### src/rtl/lt24_panel_receiver_if.sv
// LT24 8080-style bus plus addressed-pixel output stream.
// Slave = panel receiver; master = bus initiator / pixel consumer.
interface lt24_panel_receiver_if;
    logic        lt24_cs;
    logic        lt24_rs;
    logic        lt24_wr;
    logic        lt24_rd;
    logic [15:0] lt24_data;
    logic        pix_valid;
    logic        pix_ready;
    logic [8:0]  pix_x;
    logic [8:0]  pix_y;
    logic [15:0] pix_data;

    modport master (
        output lt24_cs, lt24_rs, lt24_wr, lt24_rd, lt24_data, pix_ready,
        input  pix_valid, pix_x, pix_y, pix_data
    );

    modport slave (
        input  lt24_cs, lt24_rs, lt24_wr, lt24_rd, lt24_data, pix_ready,
        output pix_valid, pix_x, pix_y, pix_data
    );
endinterface

### src/rtl/lt24_panel_receiver.sv
// Decodes ILI9341 window/memory-write commands and emits addressed pixels.
// Latency: wr edge sampled at k -> push at k+2 -> pix_valid after k+3.
// Backpressure: FIFO_DEPTH-entry FIFO; pushes while full are dropped (sticky overflow).
module lt24_panel_receiver #(
    parameter int unsigned H_RES      = 240,
    parameter int unsigned V_RES      = 320,
    parameter int unsigned FIFO_DEPTH = 4
) (
    input  logic                        i_clk,
    input  logic                        i_reset,
    lt24_panel_receiver_if.slave        bus,
    output logic                        o_ramwr_active,
    output logic                        o_overflow,
    output logic                        o_cmd_err
);
    localparam int unsigned AW = $clog2(FIFO_DEPTH);
    localparam int unsigned CW = AW + 1;
    localparam logic [15:0] LP_H  = 16'(H_RES);
    localparam logic [15:0] LP_V  = 16'(V_RES);
    localparam logic [8:0]  LP_EC = 9'(H_RES - 1);
    localparam logic [8:0]  LP_EP = 9'(V_RES - 1);

    typedef enum logic [2:0] {
        ST_IDLE, ST_IGNORE, ST_CASET, ST_PASET, ST_RAMWR
    } state_t;

    state_t      r_state, w_state_nxt;
    logic        r_cs_s1, r_cs_s2, r_wr_s1, r_wr_s2, r_wr_s3, r_rs_s1, r_rs_s2;
    logic [15:0] r_data_s1, r_data_s2;
    logic [23:0] r_param;
    logic [1:0]  r_pcnt;
    logic [8:0]  r_sc, r_ec, r_sp, r_ep, r_ptr_x, r_ptr_y;
    logic        r_overflow, r_cmd_err;
    logic [33:0] r_mem [FIFO_DEPTH];
    logic [AW-1:0] r_wptr, r_rptr;
    logic [CW-1:0] r_count, w_count_nxt;
    logic        r_head_vld;

    logic        w_strobe, w_cmd, w_dat;
    logic [31:0] w_word;
    logic [15:0] w_start, w_end;
    logic        w_push, w_pop, w_full, w_acc, w_drop;
    logic        w_ld_ptr, w_swreset, w_set_col, w_set_row, w_err_set;
    logic        w_param_clr, w_param_shift;
    logic [33:0] w_head;
    logic        w_unused_rd;

    // Reads are unsupported; rd is deliberately left unobserved.
    assign w_unused_rd = bus.lt24_rd;

    always_ff @(posedge i_clk) begin
        if (i_reset) begin
            r_cs_s1   <= 1'b1;
            r_cs_s2   <= 1'b1;
            r_wr_s1   <= 1'b1;
            r_wr_s2   <= 1'b1;
            r_wr_s3   <= 1'b1;
            r_rs_s1   <= 1'b0;
            r_rs_s2   <= 1'b0;
            r_data_s1 <= '0;
            r_data_s2 <= '0;
        end else begin
            r_cs_s1   <= bus.lt24_cs;
            r_cs_s2   <= r_cs_s1;
            r_wr_s1   <= bus.lt24_wr;
            r_wr_s2   <= r_wr_s1;
            r_wr_s3   <= r_wr_s2;
            r_rs_s1   <= bus.lt24_rs;
            r_rs_s2   <= r_rs_s1;
            r_data_s1 <= bus.lt24_data;
            r_data_s2 <= r_data_s1;
        end
    end

    assign w_strobe = r_wr_s2 & ~r_wr_s3 & ~r_cs_s2;
    assign w_cmd    = w_strobe & ~r_rs_s2;
    assign w_dat    = w_strobe & r_rs_s2;
    assign w_word   = {r_param, r_data_s2[7:0]};
    assign w_start  = w_word[31:16];
    assign w_end    = w_word[15:0];

    always_ff @(posedge i_clk) begin
        if (i_reset) r_state <= ST_IDLE;
        else         r_state <= w_state_nxt;
    end

    always_comb begin
        w_state_nxt   = r_state;
        w_ld_ptr      = 1'b0;
        w_swreset     = 1'b0;
        w_set_col     = 1'b0;
        w_set_row     = 1'b0;
        w_err_set     = 1'b0;
        w_push        = 1'b0;
        w_param_clr   = 1'b0;
        w_param_shift = 1'b0;
        if (w_cmd) begin
            w_param_clr = 1'b1;
            case (r_data_s2[7:0])
                8'h2A:   w_state_nxt = ST_CASET;
                8'h2B:   w_state_nxt = ST_PASET;
                8'h2C: begin
                    w_state_nxt = ST_RAMWR;
                    w_ld_ptr    = 1'b1;
                end
                8'h3C:   w_state_nxt = ST_RAMWR;
                8'h01: begin
                    w_state_nxt = ST_IDLE;
                    w_swreset   = 1'b1;
                end
                default: w_state_nxt = ST_IGNORE;
            endcase
        end else if (w_dat) begin
            case (r_state)
                ST_CASET, ST_PASET: begin
                    if (r_pcnt == 2'd3) begin
                        w_state_nxt = ST_IDLE;
                        w_param_clr = 1'b1;
                        if (r_state == ST_CASET) begin
                            if (w_start <= w_end && w_end < LP_H) w_set_col = 1'b1;
                            else                                  w_err_set = 1'b1;
                        end else begin
                            if (w_start <= w_end && w_end < LP_V) w_set_row = 1'b1;
                            else                                  w_err_set = 1'b1;
                        end
                    end else begin
                        w_param_shift = 1'b1;
                    end
                end
                ST_RAMWR: w_push = 1'b1;
                default: ;
            endcase
        end else if (r_cs_s2 && (r_state == ST_CASET || r_state == ST_PASET)) begin
            // Deselect abandons a half-collected window; RAMWR survives deselect.
            w_state_nxt = ST_IDLE;
            w_param_clr = 1'b1;
        end
    end

    always_ff @(posedge i_clk) begin
        if (i_reset) begin
            r_sc       <= '0;
            r_ec       <= LP_EC;
            r_sp       <= '0;
            r_ep       <= LP_EP;
            r_ptr_x    <= '0;
            r_ptr_y    <= '0;
            r_param    <= '0;
            r_pcnt     <= '0;
            r_overflow <= 1'b0;
            r_cmd_err  <= 1'b0;
        end else begin
            if (w_param_clr) begin
                r_pcnt <= '0;
            end else if (w_param_shift) begin
                r_pcnt  <= r_pcnt + 2'd1;
                r_param <= {r_param[15:0], r_data_s2[7:0]};
            end
            if (w_swreset) begin
                r_sc <= '0;
                r_ec <= LP_EC;
                r_sp <= '0;
                r_ep <= LP_EP;
            end else if (w_set_col) begin
                r_sc <= w_start[8:0];
                r_ec <= w_end[8:0];
            end else if (w_set_row) begin
                r_sp <= w_start[8:0];
                r_ep <= w_end[8:0];
            end
            if (w_swreset) begin
                r_ptr_x <= '0;
                r_ptr_y <= '0;
            end else if (w_ld_ptr) begin
                r_ptr_x <= r_sc;
                r_ptr_y <= r_sp;
            end else if (w_push) begin
                if (r_ptr_x < r_ec) begin
                    r_ptr_x <= r_ptr_x + 9'd1;
                end else begin
                    r_ptr_x <= r_sc;
                    r_ptr_y <= (r_ptr_y < r_ep) ? r_ptr_y + 9'd1 : r_sp;
                end
            end
            if (w_err_set) r_cmd_err  <= 1'b1;
            if (w_drop)    r_overflow <= 1'b1;
        end
    end

    assign w_pop  = r_head_vld & bus.pix_ready;
    assign w_full = (r_count == CW'(FIFO_DEPTH));
    assign w_acc  = w_push & (~w_full | w_pop);
    assign w_drop = w_push & w_full & ~w_pop;

    always_comb begin
        case ({w_acc, w_pop})
            2'b10:   w_count_nxt = r_count + CW'(1);
            2'b01:   w_count_nxt = r_count - CW'(1);
            default: w_count_nxt = r_count;
        endcase
    end

    always_ff @(posedge i_clk) begin
        if (w_acc) r_mem[r_wptr] <= {r_ptr_x, r_ptr_y, r_data_s2};
    end

    // Head visibility lags a fresh push by one cycle; entries already queued show at once after a pop.
    always_ff @(posedge i_clk) begin
        if (i_reset) begin
            r_wptr     <= '0;
            r_rptr     <= '0;
            r_count    <= '0;
            r_head_vld <= 1'b0;
        end else begin
            if (w_acc) r_wptr <= r_wptr + AW'(1);
            if (w_pop) r_rptr <= r_rptr + AW'(1);
            r_count    <= w_count_nxt;
            r_head_vld <= ((r_count - CW'(w_pop)) != '0);
        end
    end

    assign w_head         = r_mem[r_rptr];
    assign bus.pix_valid  = r_head_vld;
    assign bus.pix_x      = r_head_vld ? w_head[33:25] : 9'd0;
    assign bus.pix_y      = r_head_vld ? w_head[24:16] : 9'd0;
    assign bus.pix_data   = r_head_vld ? w_head[15:0]  : 16'd0;
    assign o_ramwr_active = (r_state == ST_RAMWR);
    assign o_overflow     = r_overflow;
    assign o_cmd_err      = r_cmd_err;
endmodule

### src/flat_wrapper.sv
// flat-port wrapper written by rule: the top's interface ports become plain ports
module lt24_panel_receiver_flat 
#(
    parameter int unsigned H_RES      = 240,
    parameter int unsigned V_RES      = 320,
    parameter int unsigned FIFO_DEPTH = 4
)
  (i_clk, i_reset, o_ramwr_active, o_overflow, o_cmd_err, bus_lt24_cs, bus_lt24_rs, bus_lt24_wr, bus_lt24_rd, bus_lt24_data, bus_pix_ready, bus_pix_valid, bus_pix_x, bus_pix_y, bus_pix_data);
  lt24_panel_receiver_if bus_i ();
  input  logic i_clk;
  input  logic i_reset;
  output logic o_ramwr_active;
  output logic o_overflow;
  output logic o_cmd_err;
  input wire logic [$bits(bus_i.lt24_cs)-1:0] bus_lt24_cs;
  input wire logic [$bits(bus_i.lt24_rs)-1:0] bus_lt24_rs;
  input wire logic [$bits(bus_i.lt24_wr)-1:0] bus_lt24_wr;
  input wire logic [$bits(bus_i.lt24_rd)-1:0] bus_lt24_rd;
  input wire logic [$bits(bus_i.lt24_data)-1:0] bus_lt24_data;
  input wire logic [$bits(bus_i.pix_ready)-1:0] bus_pix_ready;
  output wire logic [$bits(bus_i.pix_valid)-1:0] bus_pix_valid;
  output wire logic [$bits(bus_i.pix_x)-1:0] bus_pix_x;
  output wire logic [$bits(bus_i.pix_y)-1:0] bus_pix_y;
  output wire logic [$bits(bus_i.pix_data)-1:0] bus_pix_data;
  assign bus_i.lt24_cs = bus_lt24_cs;
  assign bus_i.lt24_rs = bus_lt24_rs;
  assign bus_i.lt24_wr = bus_lt24_wr;
  assign bus_i.lt24_rd = bus_lt24_rd;
  assign bus_i.lt24_data = bus_lt24_data;
  assign bus_i.pix_ready = bus_pix_ready;
  assign bus_pix_valid = bus_i.pix_valid;
  assign bus_pix_x = bus_i.pix_x;
  assign bus_pix_y = bus_i.pix_y;
  assign bus_pix_data = bus_i.pix_data;
  lt24_panel_receiver #(.H_RES(H_RES), .V_RES(V_RES), .FIFO_DEPTH(FIFO_DEPTH)) u_core (.i_clk(i_clk), .i_reset(i_reset), .bus(bus_i), .o_ramwr_active(o_ramwr_active), .o_overflow(o_overflow), .o_cmd_err(o_cmd_err));
endmodule
### config.mk
export PLATFORM = ihp-sg13g2
export DESIGN_NAME = lt24_panel_receiver_flat
export DESIGN_NICKNAME = d
export VERILOG_FILES = /design/src/rtl/lt24_panel_receiver_if.sv /design/src/rtl/lt24_panel_receiver.sv /design/src/flat_wrapper.sv
export SDC_FILE = /design/constraint.sdc
export NUM_CORES = 1
export LEC_CHECK = 0
export BUFFER_PORTS_ARGS = -buffer_cell sg13g2_buf_2
export CAP_MARGIN = 25
export CORE_ASPECT_RATIO = 1.4
export CORE_MARGIN = 35
export CORE_UTILIZATION = 55
export CTS_BUF_LIST = sg13g2_buf_2 sg13g2_buf_4 sg13g2_buf_8
export CTS_CLUSTER_DIAMETER = 200
export DETAILED_ROUTE_END_ITERATION = 16
export PLACE_DENSITY_LB_ADDON = 0.15
export SLEW_MARGIN = 10
export SYNTH_ARGS = -nofsm -noshare
export SYNTH_HDL_FRONTEND = slang
export SYNTH_SLANG_ARGS = --single-unit
### constraint.sdc
create_clock -name i_clk -period 3.8 [get_ports i_clk]
set_input_delay 0.76 -clock i_clk [delete_from_list [all_inputs] [get_ports i_clk]]
set_output_delay 0.76 -clock i_clk [all_outputs]
set_load 0.005 [all_outputs]
==> results of run 1 <==
[logic make-up (layout without fill, tap and decap cells)]
| logic type | count (synthesis) | count (layout) | share of synthesized area |
|---|---|---|---|
| other | 1 | 270 | 0.0003015 |
| muxes | 171 | 171 | 0.1574 |
| AOI/OAI and AO/OA | 164 | 164 | 0.06570 |
| DFF | 270 | 270 | 0.5494 |
| xor gates and xnor gates | 19 | 19 | 0.01146 |
| buffers and inverters | 133 | 245 | 0.05811 |
| and+or+nand+nor | 423 | 423 | 0.1576 |
[through the flow]
| stage | power [mW] | std cells | hold WS, ns |
|---|---|---|---|
| 2_1_floorplan | 4.087 | 1450 | 0.2464 |
| 3_5_place_dp | 4.121 | 1512 | 0.2486 |
| 3_3_place_gp | 4.117 | 1512 | 0.2471 |
| 5_1_grt | 5.885 | 1562 | 0.2630 |
| 4_1_cts | 5.763 | 1562 | 0.2555 |
| 6_report | 5.741 | 1562 | 0.2535 |
[worst register-to-register path, stage by stage, from the launching register on]
cell	delay (ns)
dfrbpq_1	0.20
nor2b_2	0.13
nand2_1	0.16
nor4_2	0.41
nand2_1	0.12
nor3_1	0.33
buf_2	0.24
buf_1	0.30
mux2_1	0.22
[synthesized netlist by cell type (28+ instances only)]
cell type and instances:
buf_2 28, and2_1 61, nor2_1 57, a21oi_1 67, inv_1 28, mux2_1 132
dfrbpq_1 270, mux4_1 34, buf_1 43, nand2_1 106, o21ai_1 70, nor2b_1 56
nand2b_1 40
[worst max path at each step]
| stage | start | depth (start not counted) | endpoint | slack, ns |
|---|---|---|---|---|
| after floorplan | register | 4 | bus_pix_data[10] | 1.92 |
| after global placement | bus_pix_ready | 10 | u_core.r_mem[1][31] | 1.43 |
| after detailed placement | bus_pix_ready | 10 | u_core.r_mem[1][31] | 1.40 |
| after CTS | register | 5 | bus_pix_y[2] | 1.31 |
| after global routing | register | 5 | bus_pix_data[14] | 1.24 |
| final | register | 5 | bus_pix_data[14] | 1.36 |
[layer usage]
layer	vias to the layer above	wire, um
Metal2	3866	22560
Metal3	168	15700
Metal4	0	955
Metal1	4805	-
Metal5	-	0
[cell type report]
type                            count  area (um2)
Clock buffer                       49        1156
Clock inverter                      1       7.258
Fill cell                        2106       15460
Inverter                           30       166.9
Multi-Input combinational cell    777        9442
Sequential cell                   270       13230
Tie cell                          270        1960
Timing Repair Buffer              165        1310
[registers in the layout, summed over array words and instances, names as in the netlist, 2 cells and up, named ones only]
| name | cells |
|---|---|
| u_core.r_param | 24 |
| u_core.r_count | 3 |
| u_core.r_pcnt | 2 |
| u_core.r_data_s2 | 16 |
| u_core.r_mem | 136 |
| u_core.r_ep | 9 |
| u_core.r_rptr | 2 |
| u_core.r_data_s1 | 16 |
| u_core.r_ptr_x | 9 |
| u_core.r_ptr_y | 9 |
| u_core.r_sc | 9 |
| u_core.r_state | 3 |
| u_core.r_sp | 9 |
| u_core.r_ec | 9 |
| u_core.r_wptr | 2 |
[power groups by stage]
stage	sequential, mW	combinational [mW]	clock, mW
3_3_place_gp	3.91	0.208	0
5_1_grt	3.87	0.236	1.78
4_1_cts	3.87	0.211	1.68
6_report	3.87	0.214	1.66
2_1_floorplan	3.90	0.190	0
3_5_place_dp	3.91	0.211	0
==> reports/metrics.cfg, run 1 <==
[floorplanning]
die_x_um=246.8
die_y_um=317.6
core_region_area_mm2=0.04273
row_count=64
tapCellCount=0
ios=61
start_util=0.5634
dieArea_mm2=0.07838

[route]
drt_iter0_markers=420
drc=0
finalWirelength_mm=39.21
first_pass_iters=4
vias_per_cell=5.659
dr_total_vias=8839
wl_per_cell_um=25.10
postRouteAntennaNets=0

[clock_tree]
root_buffer=buf_8
postCtsSetupBuffers=0
cts_resized=0
cts_sinks=270
clockBufferDepth=3
ctsHoldBuffers=0
worstSkewPairLatency_ns=0.29
cts_made_buffers=43
clkTransAtPathRegs_ns=0.03
cts_tree=done
htreeDepth=3

[placed_design]
io_buffers=59
dp_slack_ns=1.398
dp_hpwl_mm=30.23
gp_congestion=0.4877
place_area_mm2=0.02611

[sta]
setup_slack_ns=1.364
drv_slew=0
worst_pin_slew_ns=0.5117
setup_tns_ns=0
fmax_ghz=0.4105
finalSetupViolCount=0
rsz0062_at_grt=false
drv_fanout=0
period_share=0.6411
skew_ns=0.007780
period_needed_ns=2.436
slew_headroom=0.7959
final-hold-violation-count=0

[setup_path]
worstPathCellList=buf_1 > buf_1 > mux4_1 > and2_1 > buf_2
rr_endpoint=u_core.r_mem[0][31]
timing.rr.start=u_core.r_wr_s2
critPathBufInv=3
critical_path_class=reg2out
r2r_slack_ns=1.57
crit_arrival_ns=1.68
cpLargestDelayFamily=buffers and inverters
worst-path-max-fanout=7
cp.required_ns=3.04
r2r_cells=8
endpoint_kind=output pin
cp_common_cell=buf_1
slowest_delay_ns=0.35
start_kind=register
slowest_stage=buf_1

[yosys]
ys_warn_count=1
ys_seq_elements=270
synth_cells=1181
yosys.area.top_type=dfrbpq_1
yosysSeqAreaShare=0.5494
mappedNetlistArea_mm2=0.02408
postSynthAreaPerCell_um2=20.39
synthFlopType=dfrbpq_1
ys_top_cells_by_area=dfrbpq_1, mux2_1, mux4_1
synth_top_area_frac=0.5494
synth.distinct_cells=38

[finish]
drive_above_1_share=0.08323
final_cell_mix=dfrbpq_1, tiehi, mux2_1, nand2_1, buf_1
diodes=0
area_growth_pct=13.26
finalNetCount=1580
final_core_util=0.6381
stdcell_area_mm2=0.02727

[power_and_ir_drop]
intPower_mw=4.907
p_comb_frac=0.037
swShare=0.1451
p_leak_nw=1101
pwr-share-clk=0.288
seqPwrFrac=0.674
p_switching_uw=833.1
vdd_ir_drop_max_uv=6388
power.density_mw_per_mm2=210.5

[grt]
grt_most_used_layer=Metal2
grt_util_metal3=0.09450
grt_use_metal4=0.0005907
grt_util_all_layers=0.06500
grt.overflow.total=0
grt_pass1_vias=9172
grt_pass1_wl_mm=61.60
antenna_found_initial=0
metal2_usage=0.1725
grt_max_degree=9

[min_path]
hold_depth=1
min_from=u_core.r_data_s1[0]
hp-class=reg2reg
holdPathEnd=u_core.r_data_s2[0]

[outcome]
outcome=finished clean

[run]
drv_cap=0

(Power assumes the default switching activity.)
==> inputs of run 2 (changes only) <==
==> constraint.sdc (replaced) <==
create_clock -name i_clk -period 2 [get_ports i_clk]
set_input_delay 0.4 -clock i_clk [delete_from_list [all_inputs] [get_ports i_clk]]
set_output_delay 0.4 -clock i_clk [all_outputs]
set_load 0.005 [all_outputs]
==> reports/metrics.cfg, run 2 (synthesized netlist as in run 1, its figures left out) <==
[outcome]
outcome=finished clean  ; unchanged

[run]
drv_cap=0  ; unchanged

[route]
first_pass_iters=5  ; was 4
drt_iter0_markers=432  ; was 420
vias_per_cell=5.553  ; was 5.659
postRouteAntennaNets=0  ; unchanged
dr_total_vias=8802  ; was 8839
wl_metal4_um=847  ; was 955 um
wl_metal3_mm=15.54  ; was 15.70 mm
wl_per_cell_um=24.59  ; was 25.10 um
finalWirelength_mm=38.98  ; was 39.21 mm
metal2_length_mm=22.59  ; was 22.56 mm
drc=0  ; unchanged
highest_layer=Metal4  ; unchanged

[floorplanning]
die_y_um=317.6  ; unchanged
ios=61  ; unchanged
tapCellCount=0  ; unchanged
core_region_area_mm2=0.04273  ; unchanged
die_x_um=246.8  ; unchanged
dieArea_mm2=0.07838  ; unchanged
start_util=0.5634  ; unchanged
row_count=64  ; unchanged

[setup_path]
critPathBufInv=3  ; unchanged
slowest_delay_ns=0.31  ; was 0.35 ns
crit_arrival_ns=1.97  ; was 1.68 ns
cpLargestDelayFamily=simple AND/OR/NAND/NOR gates  ; was buffers and inverters
worst-path-max-fanout=8  ; was 7
cp.required_ns=2.17  ; was 3.04 ns
cp_common_cell=buf_1  ; unchanged
start_kind=register  ; unchanged
slowest_stage=or3_1  ; was buf_1
critical_path_class=reg2reg  ; was reg2out
worstPathCellList=buf_1 > or2_1 > nor3_2 > nand4_1 > or3_1 > buf_1 > buf_1 > nand2_1 > o21ai_1  ; was buf_1 > buf_1 > mux4_1 > and2_1 > buf_2
endpoint_kind=register  ; was output pin

[sta]
period_needed_ns=1.804
finalSetupViolCount=0  ; unchanged
whs_ns=0.2569  ; was 0.2535 ns
drv_fanout=0  ; unchanged
rsz0062_at_grt=false  ; unchanged
period_share=0.9018
fmax_ghz=0.5545
drv_slew=0  ; unchanged
setup_tns_ns=0  ; unchanged
final-hold-violation-count=0  ; unchanged
skew_ns=0.01365  ; was 0.007780 ns
worst_pin_slew_ns=0.4014  ; was 0.5117 ns
slew_headroom=0.8399  ; was 0.7959

[placed_design]
io_buffers=59  ; unchanged
dp_hpwl_mm=30.52  ; was 30.23 mm
gp_congestion=0.4881  ; was 0.4877

[clock_tree]
postCtsSetupBuffers=0  ; unchanged
clkTransAtPathRegs_ns=0.03  ; about the same
clockBufferDepth=3  ; unchanged
cts_sinks=270  ; unchanged
worstSkewPairLatency_ns=0.29  ; about the same
cts_made_buffers=43  ; unchanged
htreeDepth=3  ; unchanged
cts_tree=done  ; unchanged
ctsHoldBuffers=0  ; unchanged
root_buffer=buf_8  ; unchanged
cts_resized=0  ; unchanged

[grt]
grt_util_all_layers=0.06483  ; was 0.06500
grt_max_degree=9  ; unchanged
grt_pass1_wl_mm=61.90  ; was 61.60 mm
grt_pass1_vias=9147  ; was 9172
antenna_found_initial=0  ; unchanged
grt.overflow.total=0  ; unchanged

[finish]
drive_above_1_share=0.09527  ; was 0.08323
ff_latch_area_mm2=0.01323  ; unchanged
diodes=0  ; unchanged
top_regs=u_core.r_mem (136), u_core.r_param (24)  ; unchanged
regMostFlops=u_core.r_mem  ; unchanged
finalNetCount=1603  ; was 1580
area_growth_pct=14.37  ; was 13.26%
largest_reg_flops=136  ; unchanged
fillers=2100  ; was 2106
multi_input_area_mm2=0.009442  ; unchanged
final_cell_mix=dfrbpq_1, tiehi, mux2_1, nand2_1, buf_1  ; unchanged

[power_and_ir_drop]
vdd_ir_drop_max_uv=6496  ; was 6388 uV
p_leak_nw=1092  ; was 1101 nW
power.density_mw_per_mm2=396.4  ; was 210.5 mW/mm2

[min_path]
hp-class=reg2reg  ; unchanged

## run 2: cell types whose count changed in the layout (fill, tap and decap cells not counted)
cell,change
buf_2,+13
buf_1,+2
buf_4,+6
buf_8,+2
## run 2: cell type report
cell class / count / share of cell area
Clock buffer: 49 / 0.04197
Clock inverter: 1 / 0.0002636
Inverter: 30 / 0.006062
Multi-Input combinational cell: 777 / 0.3429
Sequential cell: 270 / 0.4804
Tie cell: 270 / 0.07117
Timing Repair Buffer: 188 / 0.05726
## run 2: worst register-to-register path, delay by kind of cell, from the launching register on
| family | cells | stage delay (ns) |
|---|---|---|
| and+or+nand+nor | 5 | 0.90 |
| buffers and inverters | 3 | 0.48 |
| DFF | 1 | 0.23 |
| AOI/OAI and AO/OA | 1 | 0.08 |
## run 2: routing by layer
metal / track usage / vias to the layer above
Metal1: - / 4852
Metal2: 0.1719 / 3840
Metal3: 0.09484 / 110
Metal4: 0 / 0
Metal5: 0 / -
## run 2: worst paths after layout
| kind | startpoint | endpoint | slack, ns | cells past startpoint |
|---|---|---|---|---|
| setup / recovery | u_core.r_data_s2[6] | u_core.r_ptr_x[4] | 0.20 | 9 |
| setup reg to reg | u_core.r_data_s2[6] | u_core.r_ptr_x[4] | 0.20 | 9 |
| hold / removal | u_core.r_data_s1[4] | u_core.r_data_s2[4] | 0.26 | 1 |
| hold reg to reg | u_core.r_data_s1[4] | u_core.r_data_s2[4] | 0.26 | 1 |
## run 2: power breakdown
part / total (mW) / switching, mW / internal (mW)
clock network: 3.15 / 1.34 / 1.80
logic: 0.414 / 0.207 / 0.207
registers: 7.36 / 0.0377 / 7.32
## run 2: through the flow
step / power, mW / instance area (um2) / utilization / std cells / worst slack [ns]
2_1_floorplan: 7.764 / 26030 / - / 1450 / 0.4565
3_3_place_gp: 7.832 / 26370 / 0.6171 / 1535 / 0.2164
3_5_place_dp: 7.836 / 26370 / 0.6171 / 1535 / 0.1979
4_1_cts: 10.97 / 27540 / 0.6444 / 1585 / 0.1619
5_1_grt: 11.20 / 27540 / 0.6444 / 1585 / 0.04116
6_report: 10.92 / 27540 / 0.6444 / 1585 / 0.1964
